[src/rtl/ddfs_div_pkg.sv]
// Shared constants for the DDFS programmable clock divider.
// Holds the reset ratio, the mode encoding and the decade table generator.
package ddfs_div_pkg;

   localparam int unsigned RST_DIV = 2;

   typedef enum logic {
      MODE_DECADE = 1'b0,
      MODE_PROG   = 1'b1
   } ddfs_mode_e;

   // 2 for k=0, 10^k otherwise, saturated to 2^cnt_w-1.
   function automatic longint unsigned decade_ratio(input int unsigned k,
                                                    input int unsigned cnt_w);
      longint unsigned maxv;
      longint unsigned r;
      maxv = (64'd1 << cnt_w) - 64'd1;
      if (k == 0) begin
         r = 64'(RST_DIV);
      end else begin
         r = 64'd1;
         for (int unsigned i = 0; i < k; i++) begin
            r = r * 64'd10;
            if (r > maxv) r = maxv;
         end
      end
      return r;
   endfunction

endpackage

[src/rtl/ddfs_div_ratio_sel.sv]
// Requested-ratio selection: decade table lookup (index clamped to the last
// entry) or programmed ratio (0 and 1 clamped to 2).
module ddfs_div_ratio_sel
   import ddfs_div_pkg::*;
#(
   parameter int unsigned CNT_W   = 20,
   parameter int unsigned NUM_SEL = 7,
   parameter int unsigned SEL_W   = 3
) (
   input  logic [SEL_W-1:0] freq_cntrl_i,
   input  logic             mode_i,
   input  logic [CNT_W-1:0] div_in_i,
   output logic [CNT_W-1:0] req_o
);

   logic [CNT_W-1:0] decade_tbl [NUM_SEL];

   for (genvar g = 0; g < NUM_SEL; g++) begin : g_tbl
      localparam logic [CNT_W-1:0] RATIO = CNT_W'(decade_ratio(g, CNT_W));
      assign decade_tbl[g] = RATIO;
   end

   // Select the requested ratio from the active source.
   always_comb begin
      req_o = decade_tbl[NUM_SEL-1];
      if (ddfs_mode_e'(mode_i) == MODE_PROG) begin
         req_o = (div_in_i < CNT_W'(2)) ? CNT_W'(RST_DIV) : div_in_i;
      end else begin
         for (int unsigned i = 0; i < NUM_SEL; i++) begin
            if (32'(freq_cntrl_i) == i) req_o = decade_tbl[i];
         end
      end
   end

endmodule

[src/rtl/ddfs_prog_clk_div.sv]
// DDFS programmable clock divider: decade or programmed ratio, registered
// near-50% clk_out, one-cycle tick, glitch-free ratio update at period
// boundaries with forced restart.
// Optional: define DDFS_DIV_SYNC_EN to pass the control inputs through
// 2-flop synchronisers.
module ddfs_prog_clk_div
   import ddfs_div_pkg::*;
#(
   parameter int unsigned CNT_W   = 20,
   parameter int unsigned NUM_SEL = 7,
   parameter int unsigned SEL_W   = 3
) (
   input  logic             clk_in,
   input  logic             rst_n,
   input  logic [SEL_W-1:0] freq_cntrl,
   input  logic             mode,
   input  logic [CNT_W-1:0] div_in,
   input  logic             restart,
   output logic             clk_out,
   output logic             tick,
   output logic             pending,
   output logic [CNT_W-1:0] div_act
);

   logic [SEL_W-1:0] freq_s;
   logic             mode_s;
   logic [CNT_W-1:0] div_in_s;
   logic             restart_s;

`ifdef DDFS_DIV_SYNC_EN
   logic [SEL_W-1:0] freq_s1_q, freq_s2_q;
   logic             mode_s1_q, mode_s2_q;
   logic [CNT_W-1:0] div_s1_q, div_s2_q;
   logic             rst_s1_q, rst_s2_q;

   // Two-stage synchronisers on all control inputs.
   always_ff @(posedge clk_in) begin
      if (!rst_n) begin
         freq_s1_q <= '0;
         freq_s2_q <= '0;
         mode_s1_q <= 1'b0;
         mode_s2_q <= 1'b0;
         div_s1_q  <= '0;
         div_s2_q  <= '0;
         rst_s1_q  <= 1'b0;
         rst_s2_q  <= 1'b0;
      end else begin
         freq_s1_q <= freq_cntrl;
         freq_s2_q <= freq_s1_q;
         mode_s1_q <= mode;
         mode_s2_q <= mode_s1_q;
         div_s1_q  <= div_in;
         div_s2_q  <= div_s1_q;
         rst_s1_q  <= restart;
         rst_s2_q  <= rst_s1_q;
      end
   end

   assign freq_s    = freq_s2_q;
   assign mode_s    = mode_s2_q;
   assign div_in_s  = div_s2_q;
   assign restart_s = rst_s2_q;
`else
   assign freq_s    = freq_cntrl;
   assign mode_s    = mode;
   assign div_in_s  = div_in;
   assign restart_s = restart;
`endif

   logic [CNT_W-1:0] req;
   logic [CNT_W-1:0] cnt_q, cnt_d;
   logic [CNT_W-1:0] div_q, div_d;
   logic             clk_q, clk_d;
   logic             tick_q, tick_d;
   logic             pend_q, pend_d;
   logic [CNT_W:0]   half;

   ddfs_div_ratio_sel #(
      .CNT_W   (CNT_W),
      .NUM_SEL (NUM_SEL),
      .SEL_W   (SEL_W)
   ) u_ratio_sel (
      .freq_cntrl_i (freq_s),
      .mode_i       (mode_s),
      .div_in_i     (div_in_s),
      .req_o        (req)
   );

   // Next-state: boundary reload or count; outputs derived from next state
   // so clk_out/tick/pending are pure flop outputs.
   always_comb begin
      cnt_d = cnt_q + CNT_W'(1);
      div_d = div_q;
      if ((cnt_q == div_q - CNT_W'(1)) || restart_s) begin
         cnt_d = '0;
         div_d = req;
      end
      half   = ({1'b0, div_d} + (CNT_W+1)'(1)) >> 1;
      clk_d  = ({1'b0, cnt_d} < half);
      tick_d = (cnt_d == '0);
      pend_d = (req != div_d);
   end

   // State and output registers with synchronous reset.
   always_ff @(posedge clk_in) begin
      if (!rst_n) begin
         cnt_q  <= CNT_W'(1);
         div_q  <= CNT_W'(RST_DIV);
         clk_q  <= 1'b0;
         tick_q <= 1'b0;
         pend_q <= 1'b0;
      end else begin
         cnt_q  <= cnt_d;
         div_q  <= div_d;
         clk_q  <= clk_d;
         tick_q <= tick_d;
         pend_q <= pend_d;
      end
   end

   assign clk_out = clk_q;
   assign tick    = tick_q;
   assign pending = pend_q;
   assign div_act = div_q;

endmodule

[config.mk]
export PLATFORM = ihp-sg13g2
export DESIGN_NAME = ddfs_prog_clk_div
export DESIGN_NICKNAME = d
export VERILOG_FILES = /design/src/rtl/ddfs_div_pkg.sv /design/src/rtl/ddfs_div_ratio_sel.sv /design/src/rtl/ddfs_prog_clk_div.sv
export SDC_FILE = /design/constraint.sdc
export NUM_CORES = 1
export LEC_CHECK = 0
export BUFFER_PORTS_ARGS = -buffer_cell sg13g2_buf_2
export CAP_MARGIN = 0
export CORE_MARGIN = 25
export CORE_UTILIZATION = 40
export DETAILED_ROUTE_END_ITERATION = 12
export HOLD_SLACK_MARGIN = 0.1
export PLACE_DENSITY = 0.57
export SYNTH_ARGS = -nofsm -noshare
export SYNTH_HDL_FRONTEND = slang
export SYNTH_SLANG_ARGS = --single-unit
[constraint.sdc]
create_clock -name clk_in -period 2.7 [get_ports clk_in]
set_input_delay 0.27 -clock clk_in [delete_from_list [all_inputs] [get_ports clk_in]]
set_output_delay 0.27 -clock clk_in [all_outputs]
set_load 0.1 [all_outputs]
==> results of run 1 <==
[final cells by class]
cell class / instances / area [sq um]
Sequential cell: 43 / 2107
Fill cell: 1276 / 10920
Inverter: 27 / 147.0
Clock buffer: 9 / 212.3
Timing Repair Buffer: 104 / 854.6
Multi-Input combinational cell: 513 / 5296
Clock inverter: 5 / 27.22
Tie cell: 43 / 312.1
[cell families (layout without fill, tap and decap cells)]
kind of cell	Yosys count	count (layout)	share of synthesized area, %
buffers and inverters	88	145	9.358
and+or+nand+nor	306	306	34.96
DFF	43	43	25.81
xor gates and xnor gates	60	60	10.67
other	1	43	0.08891
muxes	7	7	1.556
AOI/OAI and AO/OA	140	140	17.56
[per-stage QoR]
step	power, uW	setup WS, ns
after floorplan	1202	0.09613
after global placement	1289	0.1906
after detailed placement	1292	0.1124
after CTS	1737	0.1074
after global routing	1807	0.01128
final	1727	0.2000
[where the power goes]
part,switching [uW],internal [uW]
sequential,22.7,888
clock,187,251
combinational,253,125
total,463,1260
[Yosys cell counts, types with 13 or more instances]
cell      instances
a21o_1           13
a21oi_1          43
a221oi_1         16
and2_1           19
buf_1            39
dfrbpq_1         43
inv_1            27
nand2_1          56
nand3_1          20
nand4_1          22
nor2_1           71
nor3_1           33
nor4_1           17
o21ai_1          56
xnor2_1          40
xor2_1           20
[flip-flops by register name (all words and copies together) (netlist names)]
signal	count
cnt_q	20
div_act	20
clk_out	1
pending	1
tick	1
[critical path: cells and delay by family (launching register included)]
family          cells  cell delay, ns
buf+inv             3            0.34
compound gates      5            0.50
flops               1            0.23
simple gates        7            1.29
[how the worst max path moves through the flow]
stage / from / end / slack, ns / cells after the start
3_5_place_dp: div_act[1] / clk_out / 0.11 / 14
4_1_cts: div_act[1] / clk_out / 0.11 / 14
5_1_grt: div_act[3] / clk_out / 0.01 / 13
2_1_floorplan: div_act[2] / clk_out / 0.1 / 16
6_report: div_act[1] / clk_out / 0.20 / 15
3_3_place_gp: div_act[1] / clk_out / 0.19 / 13
[per-layer routing]
layer   global-route usage (%)  share of wire (%)  up-vias
Metal3                   11.99                 46      123
Metal1                       -                  -     2443
Metal4                       0                3.8        0
Metal5                       0                  0        -
Metal2                   18.36                 51     2215
[repair_timing]
item                       CTS  global route
resized for setup            0             4
setup buffers                0             4
setup endpoints to repair    0             9
==> reports/metrics.csv, run 1 <==
metric;value;unit
cp-end-kind;flip-flop;
synth_area_leaders;dfrbpq_1, xnor2_1, nor2_1, o21ai_1, nand2_1;
grt_max_degree;9;
cts-root-buf;buf_8;
wl_metal2;10.09;mm
core;19870;sq um
finalCoreUtilization;45.07;%
reg2reg_setup_slack;0.20;ns
reg2reg_to;clk_out;
final_area;8956;sq um
grt_pass1_wl;31.46;mm
crit_top_cell;or4_1;
status;complete, no violations;
drv_cap;0;
drv_fanout;0;
post_dp_cell_area;8666;sq um
hold_viol_final;0;
layout-drive-gt1-share;10.22;%
path_max_fanout;8;
drc_errors;0;
grt_pass1_vias;4692;
setup-violations-final;0;
holdWs;0.2773;ns
synth_top_area_cell;dfrbpq_1;
rsz0062_at_grt;no;
clock_latency;0.18;ns
clockBufferDepth;2;
synth_cells;645;
pwr_density_cell;192.9;nW/um^2
wire_per_inst;26.80;microns
maxSlewViolCount;0;
finalNonFillerCells;744;
cts_hold_buffers;0;
num_antenna_cells;0;
final_common_cell;nor2_1;
finalSetupTns;0;ns
cpMaxStageDelayCell;or4_1;
wl_metal4;748;microns
synth_top_area_share;25.81;%
post-route-period-util;92.59;%
ir_drop;0.002243;V
metal3_length;9.095;mm
hold_end;div_act[1];
viasPerCell;6.426;
ys_ff_latch;43;
rr_startpoint;div_act[1];
htree_num_levels;3;
rr_worst_depth;15;
min_path_type;in -> reg;
crit_type;reg -> reg;
start_kind;flip-flop;
max-slew-margin-rel;83.20;%
fin_crit;2.500;ns
gp_congestion;0.5267;
via_count;4781;
ys_types;37;
numPortBuffers;49;
ys.flop_type;dfrbpq_1;
grt_use_total;7.416;%
routed_wl;19.94;mm
clkTransAtPathRegs;0.03;ns
die_w;192.9;microns
synth_area;8163;sq um
leakage;0.7073;uW
cpPeakStageDelay;0.29;ns
arrival;2.56;ns
synth_area_per_cell;12.66;sq um
cts_tree;done;
min_from;rst_n;
die_h;192.9;microns
worstPathCellList;or4_1, or4_1, o21ai_1, and4_1, nand4_1, buf_4, or4_1, nand2_2, buf_2, buf_1, nor2_1, a21oi_1, a21o_1, a221oi_1, o21ai_1;
cp.required;2.76;ns
finish.net_count;768;
dieArea;37190;sq um
dr.first_iter.drc_count;264;
fmax;0.4000;GHz
antenna_found_initial;0;
well_tap_count;0;
dpl.cell_count;726;
rows;37;
yosysSeqAreaShare;25.81;%
overflow;0;
cts_made_buffers;9;
fin_skew;0.007504;ns
hold_depth;2;
most-common-layout-cells;nor2_1, o21ai_1, nand2_1;
worst_slew_pin_slew;0.4212;ns
pin_count;50;
synthToLayoutAreaGrowth;9.713;%
detail-route-antenna-nets;0;
dp_hpwl;16.19;mm
cts_sinks;43;
firstDrtPassIters;4;
yosysWarningCount;1;
start_util;41.08;%
Note: power is estimated with default switching activity, not from simulation.
==> inputs of run 2 (changes only) <==
Settings changed: SETUP_SLACK_MARGIN from default to 0.5.
==> reports/metrics.csv, run 2 (synthesized netlist as in run 1, its figures left out) <==
metric;value;unit
post-route-period-util;88.98;%
crit_start;div_act[0];
most-common-layout-cells;nor2_1, buf_1, buf_2;
cts-root-buf;buf_8;
max-slew-margin-rel;87.91;%
cts_sinks;43;
drv_fanout;0;
well_tap_count;0;
start_util;41.08;%
worstPathCellList;buf_2, nor4_2, and4_2, a21oi_2, a221oi_1, nand4_1, buf_2, buf_2, nor4_1, a221oi_1, buf_2, buf_1, a21o_1, a21o_1, a221oi_1, o21ai_1;
maxSlewViolCount;0;
reg2reg_setup_slack;0.30;ns
drc_errors;0;
rr_startpoint;div_act[0];
firstDrtPassIters;5;
detail-route-antenna-nets;0;
hold_viol_final;0;
rows;37;
post_dp_cell_area;8675;sq um
setup-violations-final;0;
final_area;9471;sq um
grt_max_degree;9;
overflow;0;
cpPeakStageDelay;0.29;ns
num_antenna_cells;0;
path_max_fanout;8;
totalPowerFinal;1784;uW
numPortBuffers;49;
gp_congestion;0.5189;
die_h;192.9;microns
hold_depth;2;
preCtsSetupSlack;0.01092;ns
dp_hpwl;16.34;mm
wire_per_inst;26.42;microns
fill_cells;1262;
rsz0062_at_grt;yes;
grt_use_total;7.506;%
crit_type;reg -> reg;
drv_cap;0;
routed_wl;20.61;mm
synthToLayoutAreaGrowth;16.03;%
clkTransAtPathRegs;0.03;ns
finish.net_count;802;
antenna_found_initial;0;
cp.required;2.76;ns
cp-end-kind;flip-flop;
pwr_density_cell;188.3;nW/um^2
leakage;0.6794;uW
worst_slack;0.2975;ns
status;complete, no violations;
cts_tree;done;
final_common_cell;nor2_1;
min_path_type;in -> reg;
reg2reg_to;clk_out;
core;19870;sq um
via_count;4950;
die_w;192.9;microns
min_from;rst_n;
grt_pass1_vias;4784;
cts_made_buffers;9;
fin_crit;2.403;ns
arrival;2.46;ns
dieArea;37190;sq um
layout-drive-gt1-share;15.77;%
grt_pass1_wl;31.95;mm
ir_drop;0.002074;V
finalSetupTns;0;ns
fin_skew;0.005530;ns
clock_latency;0.18;ns
crit_top_cell;buf_2;
cpMaxStageDelayCell;and4_2;
rr_worst_depth;16;
worst_slew_pin_slew;0.3031;ns
viasPerCell;6.346;
fmax;0.4162;GHz
pin_count;50;
dr.first_iter.drc_count;410;
start_kind;flip-flop;
htree_num_levels;3;
clockBufferDepth;2;
hold_end;div_act[1];
run 2: changes by cell type in the layout (fill, tap and decap cells not counted), moves of 2 or more:
cell | previous run | this run
nand2_2 | 1 | 6
buf_8 | 9 | 17
nor3_2 | 2 | 4
nor3_1 | 32 | 30
buf_4 | 1 | 4
a21oi_1 | 43 | 41
buf_1 | 52 | 65
a21oi_2 | 2 | 4
dfrbpq_1 | 43 | 32
nand2_1 | 55 | 50
buf_2 | 51 | 63
dfrbpq_2 | 0 | 11
run 2: metal layers:
metal,global-route usage [%],wire (microns),up-vias
Metal1,-,-,2509
Metal2,18.23,10160,2272
Metal3,12.20,9302,169
Metal4,0.2667,1142,0
Metal5,0,0,-
run 2: final cells by class:
type	count	area, sq um	share of cell area [%]
clock buffers	11	226.8	2.395
clock inverters	5	27.22	0.2874
inverters	27	147.0	1.552
multi-input cells	513	5356	56.55
flip-flops and latches	43	2126	22.45
tie cells	43	312.1	3.295
repair buffers	138	1276	13.47
run 2: what timing repair did:
action / in CTS / in global routing
hold buffers: 0 / 0
setup buffers: 19 / 21
pin swaps: 16 / 25
resized for setup: 20 / 22
endpoints found under the setup margin: 39 / 35
run 2: power breakdown:
part / internal (uW) / total [uW] / switching [uW]
Clock: 259 / 458 / 198
Sequential: 891 / 913 / 22.4
Combinational: 148 / 413 / 265
Total: 1300 / 1780 / 485
run 2: critical path, delay by kind of cell (launching register included):
kind | cells | cell delay, ns
AOI/OAI and AO/OA | 7 | 0.82
buffers and inverters | 5 | 0.47
DFF | 1 | 0.20
and+or+nand+nor | 4 | 0.78
run 2: worst max-delay path by stage:
stage | end | slack, ns | depth (start not counted)
2_1_floorplan | clk_out | 0.25 | 16
3_3_place_gp | cnt_q[5] | 0.08 | 11
3_5_place_dp | cnt_q[6] | 0.01 | 11
4_1_cts | clk_out | 0.31 | 12
5_1_grt | clk_out | 0.14 | 14
6_report | clk_out | 0.30 | 16
run 2: stage by stage:
step | std cells | hold WS, ns | utilization [%]
floorplan | 687 | 0.3503 | -
global placement | 724 | 0.3261 | 43.65
detailed placement | 724 | 0.3350 | 43.65
CTS | 759 | 0.2854 | 46.24
global route | 780 | 0.2977 | 47.66
finish | 780 | 0.3058 | 47.66
==> inputs of run 3 (changes only) <==
Settings changed: SYNTH_HIERARCHICAL from default to 1.
==> reports/metrics.csv, run 3 <==
metric;value;unit
status;complete, no violations;
yosysSeqAreaShare;26.00;%
synth_top_area_cell;dfrbpq_1;
fin_crit;2.252;ns
worst_slack;0.4475;ns
hold_viol_final;0;
pin_count;50;
htree_num_levels;3;
rows;37;
finalCoreUtilization;48.57;%
post-route-period-util;83.42;%
cp-end-kind;flip-flop;
dr.first_iter.drc_count;373;
well_tap_count;0;
most-common-layout-cells;buf_1, nand2_1, buf_2;
rr_startpoint;div_act[0];
cts-root-buf;buf_8;
layout-drive-gt1-share;17.81;%
grt_pass1_wl;31.74;mm
dp_hpwl;15.96;mm
grt_pass1_vias;4811;
finish.net_count;808;
synth_area;8101;sq um
clock_power_share;26.2;%
preCtsSetupSlack;0.1556;ns
fill_cells;1248;
drc_errors;0;
core;19800;sq um
arrival;2.31;ns
antenna_found_initial;0;
cts_tree;done;
firstDrtPassIters;5;
pwr_density_cell;182.4;nW/um^2
rr_worst_depth;14;
finalSetupTns;0;ns
p_seq_share;51.7;%
grt_max_degree;9;
gp_congestion;0.5373;
switching_power;466.3;uW
hold_depth;2;
wl_metal4;988;microns
min_path_type;in -> reg;
clock_latency;0.18;ns
wl_metal2;10.64;mm
rsz0062_at_grt;yes;
maxSlewViolCount;0;
die_w;192.3;microns
synth_top_area_share;26.00;%
multi_input_area;5400;sq um
synth_cells;634;
start_util;40.91;%
via_count;4919;
fin_skew;0.005497;ns
die_h;192.3;microns
routed_wl;20.61;mm
ys_ff_latch;43;
crit_type;reg -> reg;
cts_made_buffers;9;
fmax;0.4440;GHz
min_from;rst_n;
hold_end;cnt_q[0];
max-slew-margin-rel;85.16;%
cts_sinks;43;
p_int;1287;uW
dieArea;36990;sq um
final_common_cell;buf_1;
switching_share;26.58;%
overflow;0;
start_kind;flip-flop;
register_area;2136;sq um
clkTransAtPathRegs;0.03;ns
wire_per_inst;26.22;microns
yosysMostFrequentCell;nand2_1;
power_frac_comb;22.1;%
metal3_length;8.959;mm
viasPerCell;6.258;
detail-route-antenna-nets;0;
reg2reg_setup_slack;0.45;ns
path_max_fanout;6;
synth_area_leaders;dfrbpq_1, xnor2_1, nand2_1, nor2_1, a21oi_1;
numPortBuffers;49;
ir_drop;0.002062;V
drv_fanout;0;
worst_slew_pin_slew;0.3722;ns
cp.required;2.75;ns
setup-violations-final;0;
leakage;0.6674;uW
drv_cap;0;
synthToLayoutAreaGrowth;18.72;%
clockBufferDepth;2;
routed.top_layer;Metal5;
reg2reg_to;clk_out;
grt_use_total;7.513;%
ys.flop_type;dfrbpq_1;
synth_area_per_cell;12.78;sq um
num_antenna_cells;0;
netlist_top_cells_count;nand2_1, nor2_1, dfrbpq_1;
yosysWarningCount;4;
ys_types;35;
## run 3: cell count changes in the layout (fill, tap and decap cells not counted), moves of 6 or more
cell and change:
nand2_1 +22, o21ai_1 -22, nor2_1 -18, buf_1 +16, nor3_1 -14, nor4_2 +10
and2_1 -9, nand2b_1 +9, mux2_1 +6, or4_1 -6
## run 3: worst max path at each step
stage	endpoint	from	slack (ns)
final	clk_out	div_act[0]	0.45
after CTS	clk_out	div_act[0]	0.50
after global routing	clk_out	div_act[0]	0.37
after floorplan	clk_out	div_in[18]	0.45
after global placement	clk_out	div_in[18]	0.22
after detailed placement	clk_out	div_in[13]	0.16
## run 3: power groups by stage
stage,logic [uW],clock network [uW],registers (uW)
6_report,387,459,908
2_1_floorplan,207,0,971
3_3_place_gp,354,0,914
5_1_grt,420,498,910
4_1_cts,368,470,907
3_5_place_dp,357,0,914
## run 3: cell type report
type	count	share of cell area, %
clock buffers	11	2.358
clock inverters	5	0.2830
inverters	32	1.811
multi-input cells	497	56.14
flip-flops and latches	43	22.20
tie cells	43	3.245
repair buffers	155	13.96
## run 3: through the flow
stage / cell area (sq um) / std cells / hold slack, ns / power, uW
6_report: 9618 / 786 / 0.3149 / 1754
3_5_place_dp: 8695 / 719 / 0.3373 / 1271
2_1_floorplan: 8457 / 676 / 0.3516 / 1178
4_1_cts: 9257 / 760 / 0.2983 / 1744
3_3_place_gp: 8695 / 719 / 0.3368 / 1268
5_1_grt: 9618 / 786 / 0.3056 / 1828
## run 3: repair_timing
item                                    4_1_cts  5_1_grt
hold buffers                                  0        0
endpoints found under the hold margin         0        0
endpoints found under the setup margin       25       25
setup buffers                                25       26
gates cloned                                  0        0
resized for setup                            21       36
pin swaps                                    13       28
## run 3: kinds of logic after synthesis
logic type	after synthesis	synth area share (%)
XOR/XNOR	64	11.47
buffers and inverters	93	9.407
AO/OA/AOI/OAI	116	14.71
AND/OR/NAND/NOR	303	35.16
multiplexers	14	3.158
other	1	0.08959
flip-flops	43	26.00
## run 3: routing by layer
| layer | global-route usage (%) | vias to the layer above |
|---|---|---|
| Metal4 | 0 | 2 |
| Metal3 | 11.70 | 191 |
| Metal1 | - | 2480 |
| Metal5 | 0 | - |
| Metal2 | 19.17 | 2246 |
## run 3: worst max-delay path, stage by stage, from the launching register on
cell,delay (ns)
dfrbpq_2,0.19
nor4_2,0.13
buf_2,0.13
nand4_1,0.16
buf_1,0.12
xnor2_1,0.12
a221oi_1,0.12
and4_1,0.24
a21o_2,0.20
buf_2,0.11
mux2_1,0.15
a221oi_1,0.19
buf_2,0.15
nor4_2,0.05
nor3_2,0.08
